<file path="config.mk">
export PLATFORM = asap7
export DESIGN_NAME = wb_slv_bridge
export DESIGN_NICKNAME = d
export VERILOG_FILES = /design/src/rtl/wb_slv_bridge.sv
export SDC_FILE = /design/constraint.sdc
export NUM_CORES = 1
export LEC_CHECK = 0
export ABC_AREA = 1
export BUFFER_PORTS_ARGS = -buffer_cell BUFx4_ASAP7_75t_R
export CORE_ASPECT_RATIO = 0.7
export CORE_MARGIN = 1
export CORE_UTILIZATION = 53
export CORNER = BC
export CTS_CLUSTER_SIZE = 40
export DETAILED_ROUTE_END_ITERATION = 6
export PLACE_DENSITY = 0.95
export SYNTH_ARGS = -nofsm -noshare
export SYNTH_HDL_FRONTEND = slang
export SYNTH_SLANG_ARGS = --single-unit
</file>
<file path="constraint.sdc">
# times in ps, capacitances in fF
create_clock -name clk_i -period 320 [get_ports clk_i]
set_clock_uncertainty 10 [all_clocks]
set_input_delay 0 -clock clk_i [delete_from_list [all_inputs] [get_ports clk_i]]
set_output_delay 0 -clock clk_i [all_outputs]
set_load 2 [all_outputs]
</file>
<file path="src/rtl/wb_slv_bridge.sv">
// wb_slv_bridge: Wishbone classic slave to simple localbus bridge.
// A Wishbone request is latched in IDLE. The bridge then issues a one-cycle
// wr_out or rd_out strobe and waits for ack_in. After that it gives a
// one-cycle ack_o (or err_o) termination.
// Optional feature: define WB_SLV_BRIDGE_TIMEOUT_EN to add a WAIT timeout
// that terminates with err_o after TO_CYC cycles without ack_in.
module wb_slv_bridge #(
    parameter int ADDR_W = 8,
    parameter int DATA_W = 32,
    parameter int TO_CYC = 255
) (
    input  logic                clk_i,
    input  logic                rst_n_i,
    input  logic                cyc_i,
    input  logic                stb_i,
    input  logic                we_i,
    input  logic [31:0]         adr_i,
    input  logic [DATA_W/8-1:0] sel_i,
    input  logic [DATA_W-1:0]   dat_i,
    output logic [DATA_W-1:0]   dat_o,
    output logic                ack_o,
    output logic                err_o,
    output logic                wr_out,
    output logic                rd_out,
    output logic [ADDR_W-1:0]   addr_out,
    output logic [DATA_W-1:0]   data_out,
    output logic [DATA_W/8-1:0] be_out,
    input  logic                ack_in,
    input  logic [DATA_W-1:0]   data_in
);

    localparam logic [1:0] ST_IDLE = 2'd0;
    localparam logic [1:0] ST_WAIT = 2'd1;
    localparam logic [1:0] ST_RESP = 2'd2;

    // Value the WAIT counter holds during the last permitted WAIT cycle.
    localparam logic [15:0] TO_LAST = 16'(TO_CYC - 1);

    logic [1:0]          r_state;
    logic                r_we;
    logic                r_ack;
    logic                r_err;
    logic                r_wr;
    logic                r_rd;
    logic [DATA_W-1:0]   r_dat_o;
    logic [ADDR_W-1:0]   r_addr;
    logic [DATA_W-1:0]   r_data;
    logic [DATA_W/8-1:0] r_be;

    logic [1:0] w_state_nxt;
    logic       w_ack_nxt;
    logic       w_err_nxt;
    logic       w_wr_nxt;
    logic       w_rd_nxt;
    logic       w_lat;
    logic       w_cap;
    logic       w_oor;
    logic       w_to_hit;

    // Any address bit above the localbus window makes the request illegal.
    assign w_oor = |adr_i[31:ADDR_W];

`ifdef WB_SLV_BRIDGE_TIMEOUT_EN
    logic [15:0] r_to_cnt;

    // Timeout counter: cleared on WAIT entry, counts WAIT cycles without ack_in.
    always_ff @(posedge clk_i or negedge rst_n_i) begin
        if (!rst_n_i) begin
            r_to_cnt <= 16'd0;
        end else if (w_lat && !w_oor) begin
            r_to_cnt <= 16'd0;
        end else if ((r_state == ST_WAIT) && !ack_in) begin
            r_to_cnt <= r_to_cnt + 16'd1;
        end else begin
            r_to_cnt <= r_to_cnt;
        end
    end

    assign w_to_hit = (r_to_cnt == TO_LAST);
`else
    // No timeout: TO_CYC is irrelevant, so the term is always false.
    assign w_to_hit = 1'b0 & (TO_LAST == 16'd0);
`endif

    // Next-state and next-output decode for the request/wait/response sequence.
    always_comb begin
        w_state_nxt = r_state;
        w_ack_nxt   = 1'b0;
        w_err_nxt   = 1'b0;
        w_wr_nxt    = 1'b0;
        w_rd_nxt    = 1'b0;
        w_lat       = 1'b0;
        w_cap       = 1'b0;
        case (r_state)
            ST_IDLE: begin
                if (cyc_i && stb_i) begin
                    w_lat = 1'b1;
                    if (w_oor) begin
                        w_state_nxt = ST_RESP;
                        w_err_nxt   = 1'b1;
                    end else begin
                        w_state_nxt = ST_WAIT;
                        w_wr_nxt    = we_i;
                        w_rd_nxt    = !we_i;
                    end
                end else begin
                    w_state_nxt = ST_IDLE;
                end
            end
            ST_WAIT: begin
                // Master abandoning the cycle wins over a coincident ack_in.
                if (!cyc_i) begin
                    w_state_nxt = ST_IDLE;
                end else if (ack_in) begin
                    w_state_nxt = ST_RESP;
                    w_ack_nxt   = 1'b1;
                    w_cap       = !r_we;
                end else if (w_to_hit) begin
                    w_state_nxt = ST_RESP;
                    w_err_nxt   = 1'b1;
                end else begin
                    w_state_nxt = ST_WAIT;
                end
            end
            ST_RESP: begin
                w_state_nxt = ST_IDLE;
            end
            default: begin
                w_state_nxt = ST_IDLE;
            end
        endcase
    end

    // State and termination/strobe pulse registers.
    always_ff @(posedge clk_i or negedge rst_n_i) begin
        if (!rst_n_i) begin
            r_state <= ST_IDLE;
            r_ack   <= 1'b0;
            r_err   <= 1'b0;
            r_wr    <= 1'b0;
            r_rd    <= 1'b0;
        end else begin
            r_state <= w_state_nxt;
            r_ack   <= w_ack_nxt;
            r_err   <= w_err_nxt;
            r_wr    <= w_wr_nxt;
            r_rd    <= w_rd_nxt;
        end
    end

    // Request latch: address, write data, byte enables and direction.
    always_ff @(posedge clk_i or negedge rst_n_i) begin
        if (!rst_n_i) begin
            r_addr <= '0;
            r_data <= '0;
            r_be   <= '0;
            r_we   <= 1'b0;
        end else if (w_lat) begin
            r_addr <= adr_i[ADDR_W-1:0];
            r_data <= dat_i;
            r_be   <= sel_i;
            r_we   <= we_i;
        end else begin
            r_addr <= r_addr;
            r_data <= r_data;
            r_be   <= r_be;
            r_we   <= r_we;
        end
    end

    // Read data capture; holds across writes, errors and aborts.
    always_ff @(posedge clk_i or negedge rst_n_i) begin
        if (!rst_n_i) begin
            r_dat_o <= '0;
        end else if (w_cap) begin
            r_dat_o <= data_in;
        end else begin
            r_dat_o <= r_dat_o;
        end
    end

    assign dat_o    = r_dat_o;
    assign ack_o    = r_ack;
    assign err_o    = r_err;
    assign wr_out   = r_wr;
    assign rd_out   = r_rd;
    assign addr_out = r_addr;
    assign data_out = r_data;
    assign be_out   = r_be;

endmodule

</file>
==> summary.txt, run 1 <==
Logic synthesis
  – Cell variety after synth: 19
  – Seq/Total Area, Yosys: 57.2%
  – Cell count after synthesis: 372
  – Synthesized area: 55.0 sq um
  – Adder-Cell Fraction of Synth Area: 0%
  – Yosys warnings: 1
  – Main flop type after synthesis: DFFASRHQNx1
  – Number of synthesized register bits: 83
  – Ys async rst share: 100%
  – Avg Cell Area, Syn: 0.148 sq um
  – Simple-gate portion of the synthesized area: 17.6%
  – Largest family of logic cells by synthesized area: simple AND/OR/NAND/NOR gates
  – Xor/xnor share of the synthesized area: 0%
  – Compound-gate portion of the synthesized area: 14.6%

Clock tree
  – Cts bufs inserted: 9
  – CTS Sinks: 83
  – CTS Root Cell: BUFx4
  – H-Tree Depth: 3
  – Maximum clock insertion buffer count: 2

Run status
  – Status: stopped before the end
  – Last stage: global routing (5_1_grt)
  – Error: [ERROR DPL-0038] Utilization greater than 100%, impossible to legalize

Place
  – Port Buf Inserts: 185
  – RePlAce Congestion: 0.578
  – Post-DP HPWL: 972 um

Die
  – # IOs: 186
  – Die width: 14.2 um
  – Die H: 10.5 um
  – Site row count: 31
  – Starting Density: 54.3%

GRT
  – Largest net degree at the start of global routing: 84
synthesized netlist by cell type (2+ instances only):
library cell,instances,share of area (%)
INVx1,85,6.8
BUFx12f,3,1.4
BUFx6f,4,1.1
AO21x1,45,7.2
NOR2x1,92,15
DFFASRHQNx1,83,57
AOI21x1,32,6.8
NAND2x1,9,1.4
BUFx2,7,0.93
BUFx3,2,0.32
AND4x1,2,0.37
cells by family after synthesis:
kind of cell / count (synthesis)
simple gates: 108
buf+inv: 101
flops: 83
compound gates: 79
other cells: 1
repair_timing:
action	CTS
setup buffers	0
hold buffers	142
endpoints found under the hold margin	166
resized for setup	0
metrics by stage:
stage                     std cells  hold slack (ps)  cell area (sq um)  util [%]  setup WS, ps
after floorplan                 454            -26.9               58.6         -           151
after CTS                       847            -41.4               89.7      88.6          79.5
after detailed placement        689             5.09               77.8      76.8           105
after global placement          689             5.18               77.8      76.8           110
==> run 2: changes to the inputs <==
--- a/config.mk
+++ b/config.mk
@@ -7,13 +7,11 @@
 export LEC_CHECK = 0
 export ABC_AREA = 1
 export BUFFER_PORTS_ARGS = -buffer_cell BUFx4_ASAP7_75t_R
-export CORE_ASPECT_RATIO = 0.7
 export CORE_MARGIN = 1
-export CORE_UTILIZATION = 53
+export CORE_UTILIZATION = 40
 export CORNER = BC
-export CTS_CLUSTER_SIZE = 40
 export DETAILED_ROUTE_END_ITERATION = 6
-export PLACE_DENSITY = 0.95
+export PLACE_DENSITY_LB_ADDON = 0.15
 export SYNTH_ARGS = -nofsm -noshare
 export SYNTH_HDL_FRONTEND = slang
 export SYNTH_SLANG_ARGS = --single-unit
==> run 2 against run 1 <==
Effect of this change: synthesized cell count unchanged; synthesized area unchanged; the flow now finishes, with violations (hold timing).
==> summary.txt, run 2 <==
STA
  – Fin crit share: 77.2%
  – RSZ-0062 raised after global routing: no
  – Max Fclk: 4.05 GHz
  – Max-Slew Margin vs Limit: 66.3%
  – Setup-failing EPs final: 0
  – Final hold violation count: 17
  – Fin crit period: 247 ps
  – Slew Limit Fails: 0
  – WHS: -6.04 ps
  – Slew @ Worst Pin: 108 ps
  – TNS Setup: 0 ps

Run status
  – Status: complete, but fails checks
  – Failing checks: hold timing

Layout
  – Area grow syn2layout: 89.3%
  – Commonest cells after routing, fill and taps aside: BUFx2 (323), BUFx4 (194), NOR2x1 (91)
  – Final layout net count: 1068
  – Finished Cell Area: 104 sq um
  – Diode count: 0
  – Commonest non-fill, non-tap cell in the layout: BUFx2
  – Fraction of layout cells with a size suffix above 1: 55.1%

Die
  – DIE AREA: 188 sq um
  – Die H: 13.7 um (+30%)
  – Core Footprint: 135 sq um
  – Site row count: 43 (+39%)
  – # IOs: 186 (unchanged)
  – Die width: 13.7 um (-3.2%)
  – Starting Density: 40.6% (-14 points)

Setup path
  – Crit Path Max Fanout: 32
  – CP peak stage delay: 49 ps
  – RR Startpoint: r_state[0]$_DFF_PN0_
  – Most frequent CP cell: BUFx2
  – CP Class: flip-flop to flip-flop
  – Worst EP required: 345 ps
  – Type of destination of the critical path: flip-flop
  – Worst reg2reg path endpoint: dat_o[25]$_DFFE_PN0P_
  – CP max-delay cell: DFFASRHQNx1
  – Reg2Reg Depth: 8
  – CP arrival: 272 ps
  – Setup crit start kind: flip-flop
  – CP cell instances: INVx1, AND4x1, NAND2x2, BUFx6f, NOR2x1, BUFx2, AOI21x1, BUFx2
  – FF-to-FF setup slack: 73 ps

Logic synthesis
  – Ranking of synthesized cells by area: DFFASRHQNx1 (57%), NOR2x1 (15%), AO21x1 (7.2%)
  – Seq/Total Area, Yosys: 57.2% (unchanged)
  – Yosys warnings: 1 (unchanged)
  – Synthesized area: 55.0 sq um (unchanged)
  – Cell variety after synth: 19 (unchanged)
  – Cell with the most instances after synthesis: NOR2x1
  – Yosys top cell area share: 57.2% (unchanged)
  – Ys async rst share: 100% (unchanged)
  – Main flop type after synthesis: DFFASRHQNx1
  – Avg Cell Area, Syn: 0.148 sq um (unchanged)
  – Area leader, netlist: DFFASRHQNx1
  – Leading post-synthesis cells by instance count: NOR2x1 (92), INVx1 (85), DFFASRHQNx1 (83)
  – Number of synthesized register bits: 83 (unchanged)
  – Cell count after synthesis: 372 (unchanged)

Clock tree
  – Cts bufs inserted: 9 (unchanged)
  – Maximum clock insertion buffer count: 2 (unchanged)
  – TritonCTS clock tree: built
  – CTS Root Cell: BUFx4
  – Clock slew at reported path FFs: 20 ps
  – Postcts setup bufs: 0 (unchanged)
  – Skew-Pair Late Insertion Delay: 48 ps
  – H-Tree Depth: 3 (unchanged)
  – CTS Sinks: 83 (unchanged)

Place
  – RePlAce Congestion: 0.550 (-4.8%)
  – Placed cell areas: 78.4 sq um (+0.82%)
  – Post-DP HPWL: 918 um (-5.5%)
  – Port Buf Inserts: 185 (unchanged)

GRT
  – Vias in the first global route: 4668
  – First-pass GRT wire length: 2150 um
  – GRT overflow: 0
  – Total global-route track usage: 8.73%
  – Largest net degree at the start of global routing: 84

Hold path
  – Hold_sp: adr_i[5]
  – Hold Path Cell Cnt: 5
  – Min-Delay Endpoint: addr_out[5]$_DFFE_PN0P_
  – Hold crit path type: primary input to flip-flop

Detailed routing
  – Vias: 5506
  – Drt drc: 0
  – Wire per inst: 1.44 um
  – Top sig layer: M5
  – Vias per cell: 5.23
  – Post-route ant nets: 0
  – M4 routed wirelength: 168 um
  – Post-Route WL: 1520 um
  – 1st-iter DRT viols: 161
  – WL M2: 475 um
  – Routed wl M3: 779 um
  – Pre-antenna DRT Iters: 2

Power and ir drop
  – Leak: 61.9 nW
  – Peak supply drop: 3470 uV
  – Power per cell area: 9260 nW/um^2

Job
  – Max Cap Viol: 0
run 2: area by class of cell:
cell class              instances  area [sq um]
fillers                       603          31.3
flip-flops and latches         83          31.5
tie cells                      83          3.63
clock inverters                 6         0.773
well taps                      86          2.51
clock buffers                  10          1.15
inverters                      85          3.72
repair buffers                513          43.1
multi-input cells             187          17.8
run 2: metrics by stage:
step	hold slack (ps)	setup WS (ps)	cells	utilization, %	power (mW)
after floorplan	-26.9	151	454	-	0.500
after global placement	5.36	113	713	57.9	0.627
after detailed placement	5.30	109	713	57.9	0.628
after CTS	-43.2	84.6	877	67.3	0.911
after global routing	-7.46	67.3	1053	76.9	0.995
final	-6.04	72.9	1053	76.9	0.963
run 2: timing repair:
action | in CTS | in global routing
setup endpoints to repair | 0 | 0
endpoints found under the hold margin | 166 | 144
gates resized for setup | 0 | 0
hold buffers | 148 | 176
run 2: routing by layer:
layer | global-route usage, % | vias up
M5 | 4.65 | 0
M1 | - | 2201
M2 | 17.6 | 2839
M7 | 0 | -
M4 | 4.45 | 101
M3 | 16.6 | 365
M6 | 0 | 0
run 2: where the power goes:
group	switching [mW]	leakage [nW]	total, mW	internal, mW
logic	0.121	50.6	0.325	0.204
registers	0.0281	9.95	0.388	0.360
clock network	0.148	1.35	0.250	0.102
run 2: kinds of logic (layout without fill, tap and decap cells):
logic type	count (synthesis)	count (layout)	share of synthesized area, %
compound gates	79	79	14.6
other cells	1	83	0.0796
simple gates	108	108	17.6
buf+inv	101	614	10.5
flops	83	83	57.2
run 2: worst max path at each step:
stage,start,endpoint,cells after the start
floorplan,r_state[0]$_DFF_PN0_,dat_o[1]$_DFFE_PN0P_,6
global placement,r_state[0]$_DFF_PN0_,dat_o[26]$_DFFE_PN0P_,6
detailed placement,r_state[0]$_DFF_PN0_,data_out[5]$_DFFE_PN0P_,5
CTS,r_state[0]$_DFF_PN0_,dat_o[26]$_DFFE_PN0P_,8
global route,r_state[0]$_DFF_PN0_,dat_o[29]$_DFFE_PN0P_,8
finish,r_state[0]$_DFF_PN0_,dat_o[25]$_DFFE_PN0P_,8
run 2: worst max-delay path: cells and delay by family (launching register included):
| kind | cells | cell delay, ps |
|---|---|---|
| buffers and inverters | 4 | 75 |
| AND/OR/NAND/NOR | 3 | 73 |
| AO/OA/AOI/OAI | 1 | 9 |
| flip-flops | 1 | 49 |
Power figures use the tool's default switching activity.
==> run 3: changes to the inputs <==
--- a/config.mk
+++ b/config.mk
@@ -5,7 +5,7 @@
 export SDC_FILE = /design/constraint.sdc
 export NUM_CORES = 1
 export LEC_CHECK = 0
-export ABC_AREA = 1
+export ABC_AREA = 0
 export BUFFER_PORTS_ARGS = -buffer_cell BUFx4_ASAP7_75t_R
 export CORE_MARGIN = 1
 export CORE_UTILIZATION = 40
==> constraint.sdc (replaced) <==
# times in ps, capacitances in fF
create_clock -name clk_i -period 230 [get_ports clk_i]
set_clock_uncertainty 10 [all_clocks]
set_input_delay 0 -clock clk_i [delete_from_list [all_inputs] [get_ports clk_i]]
set_output_delay 0 -clock clk_i [all_outputs]
set_load 2 [all_outputs]
==> run 3 against run 2 <==
Effect of this change: the flow now finishes without violations; core utilization fell by 0.36 points; sequential power rose by 32%; flip-flop and latch count did not move; final cell count fell by 5.3%; sequential share of layout area rose by 1.6 points; setup slack got worse by 59 ps; synthesized area fell by 4.9%; via count fell by 3.0%; largest power group unchanged; final area fell by 5.0%; clock-buffer cell count rose by 2; critical endpoint is now data_out[13]$_DFFE_PN0P_; synthesized cell count fell by 4.0%.
==> summary.txt, run 3 <==
Clock tree
  – H-Tree Depth: 3 (unchanged)
  – Maximum clock insertion buffer count: 2 (unchanged)
  – Skew-Pair Late Insertion Delay: 46 ps (-2 ps)
  – Clock slew at reported path FFs: 17 ps (-4 ps)
  – TritonCTS clock tree: built
  – CTS Sinks: 83 (unchanged)
  – Cts bufs inserted: 9 (unchanged)
  – CTS Root Cell: BUFx4

Detailed routing
  – Routed wl M3: 782 um (+0.39%)
  – WL M2: 458 um (-3.6%)
  – Drt drc: 0 (unchanged)
  – 1st-iter DRT viols: 151 (-6.2%)
  – Pre-antenna DRT Iters: 4 (+2)
  – Post-Route WL: 1510 um (-0.26%)
  – Vias per cell: 5.36 (+2.5%)
  – Post-route ant nets: 0 (unchanged)
  – Wire per inst: 1.52 um (+5.3%)
  – Vias: 5341 (-3.0%)
  – M4 routed wirelength: 159 um (-5.4%)

STA
  – Setup-failing EPs final: 0 (unchanged)
  – Final hold violation count: 0 (-17)
  – RSZ-0062 raised after global routing: no
  – Max-Slew Margin vs Limit: 33.9% (-32 points)
  – Slew Limit Fails: 0 (unchanged)
  – Fin crit period: 216 ps (-31.3 ps)
  – Slew @ Worst Pin: 211 ps (+103 ps)
  – Fin crit share: 93.8% (+17 points)
  – Max Fclk: 4.63 GHz (+15%)
  – TNS Setup: 0 ps (unchanged)

Layout
  – Filler Cell Count: 605 (+0.33%)
  – Area of the multi-input gates: 15.7 sq um (-11%)
  – Diode count: 0 (unchanged)
  – Finished Cell Area: 98.8 sq um (-5.0%)
  – Post-route insts no fill: 997 (-5.3%)
  – Commonest non-fill, non-tap cell in the layout: BUFx2
  – Commonest cells after routing, fill and taps aside: BUFx2 (290), BUFx4 (194), INVx1 (84)
  – Fraction of layout cells with a size suffix above 1: 62.5% (+7.4 points)
  – Area grow syn2layout: 89.0%
  – Final layout net count: 1018 (-4.7%)
  – Register area: 31.5 sq um (unchanged)

Die
  – DIE AREA: 180 sq um (-4.2%)
  – # IOs: 186 (unchanged)
  – Site row count: 42 (-2.3%)
  – Starting Density: 40.5% (-0.12 points)
  – Die H: 13.4 um (-2.1%)
  – Core Footprint: 129 sq um (-4.6%)
  – Die width: 13.4 um (-2.1%)

GRT
  – GRT overflow: 0 (unchanged)
  – Vias in the first global route: 4643 (-0.54%)
  – Total global-route track usage: 8.96% (+0.23 points)
  – First-pass GRT wire length: 2070 um (-3.7%)
  – Largest net degree at the start of global routing: 84 (unchanged)

Setup path
  – Crit Path Max Fanout: 48 (+50%)
  – RR Startpoint: r_state[0]$_DFF_PN0_
  – CP arrival: 240 ps (-32 ps)
  – Setup crit start kind: flip-flop
  – Type of destination of the critical path: flip-flop
  – Reg2Reg Depth: 5 (-3)
  – CP Class: flip-flop to flip-flop
  – FF-to-FF setup slack: 14 ps (-59 ps)
  – Worst EP required: 254 ps (-91 ps)
  – Worst reg2reg path endpoint: data_out[13]$_DFFE_PN0P_

Logic synthesis
  – Largest family of logic cells by synthesized area: simple AND/OR/NAND/NOR gates
  – Adder-Cell Fraction of Synth Area: 0% (unchanged)
  – Cell variety after synth: 18 (-1)
  – Synthesized area: 52.3 sq um (-4.9%)
  – Area leader, netlist: DFFASRHQNx1
  – Leading post-synthesis cells by instance count: INVx1 (84), DFFASRHQNx1 (83), AO21x1 (45)
  – Ys async rst share: 100% (unchanged)
  – Avg Cell Area, Syn: 0.146 sq um (-0.88%)
  – Compound-gate portion of the synthesized area: 14.0% (-0.62 points)
  – Cell with the most instances after synthesis: INVx1
  – Xor/xnor share of the synthesized area: 0% (unchanged)
  – Cell count after synthesis: 357 (-4.0%)
  – Main flop type after synthesis: DFFASRHQNx1
  – Number of synthesized register bits: 83 (unchanged)
  – Simple-gate portion of the synthesized area: 16.1% (-1.5 points)
  – Seq/Total Area, Yosys: 60.2% (+2.9 points)
  – Yosys warnings: 1 (unchanged)
  – Ranking of synthesized cells by area: DFFASRHQNx1 (60%), AO21x1 (7.5%), AND2x2 (7.4%)
  – Yosys top cell area share: 60.2% (+2.9 points)

Place
  – Post-DP HPWL: 887 um (-3.5%)
  – Dpl cells: 696 (-2.4%)
  – RePlAce Congestion: 0.572 (+4.1%)
  – Port Buf Inserts: 185 (unchanged)
  – Placed cell areas: 76.4 sq um (-2.5%)

Job
  – Max Cap Viol: 0 (unchanged)

Power and ir drop
  – Peak supply drop: 6160 uV (+77%)
  – Leak: 61.7 nW (-0.28%)
  – Power per cell area: 12200 nW/um^2 (+32%)

Run status
  – Status: finished, final reports clean

Hold path
  – Hold crit path type: primary input to asynchronous set/reset pin
## run 3: how the worst max path moves through the flow
stage / cells after the start / start / to / slack, ps
floorplan: 6 / r_state[1]$_DFF_PN0_ / dat_o[23]$_DFFE_PN0P_ / 56
global placement: 5 / r_state[1]$_DFF_PN0_ / dat_o[19]$_DFFE_PN0P_ / 41
detailed placement: 5 / r_state[1]$_DFF_PN0_ / dat_o[18]$_DFFE_PN0P_ / 39
CTS: 6 / r_state[1]$_DFF_PN0_ / dat_o[18]$_DFFE_PN0P_ / 25
global route: 5 / r_state[0]$_DFF_PN0_ / data_out[13]$_DFFE_PN0P_ / 10
finish: 5 / r_state[0]$_DFF_PN0_ / data_out[13]$_DFFE_PN0P_ / 14
## run 3: cells by family after synthesis
group	Yosys count
and+or+nand+nor	94
buffers and inverters	101
AOI/OAI and AO/OA	78
other	1
DFF	83
## run 3: routing by layer
metal	track usage (%)	part of all wire (%)
M5	5.73	7.3
M3	17.7	52
M4	4.10	11
M2	16.9	30
M7	0	0
M6	0	0
## run 3: report_power, final
part | internal [mW] | switching (mW)
clock | 0.138 | 0.167
combinational | 0.239 | 0.151
sequential | 0.497 | 0.0145
total | 0.875 | 0.333
## run 3: area by class of cell
| class | count | share of cell area (%) |
|---|---|---|
| Timing Repair Buffer | 478 | 41.0 |
| Sequential cell | 83 | 31.8 |
| Multi-Input combinational cell | 172 | 15.9 |
| Inverter | 85 | 3.78 |
| Tie cell | 83 | 3.67 |
| Tap cell | 84 | 2.48 |
| Clock buffer | 12 | 1.36 |
## run 3: worst max-delay path, stage by stage, from the launching register on
cell and delay [ps]:
DFFASRHQNx1 50, AND4x1 30, BUFx3 36, OR2x2 28, OA21x2 16, BUFx2 13
## run 3: timing repair
item | in CTS | in global routing
hold endpoints to repair | 166 | 153
hold buffers | 144 | 145
setup buffers | 0 | 0
gates resized for setup | 0 | 0
## run 3: per-stage QoR
stage / utilization, % / hold slack (ps) / worst slack [ps] / power (mW)
after floorplan: - / -26.9 / 56.2 / 0.654
after global placement: 59.2 / 4.27 / 40.7 / 0.820
after detailed placement: 59.2 / 4.57 / 39.5 / 0.822
after CTS: 68.3 / -29.8 / 25.2 / 1.16
after global routing: 76.5 / 0.426 / 9.83 / 1.25
final: 76.5 / 0.971 / 14.2 / 1.21
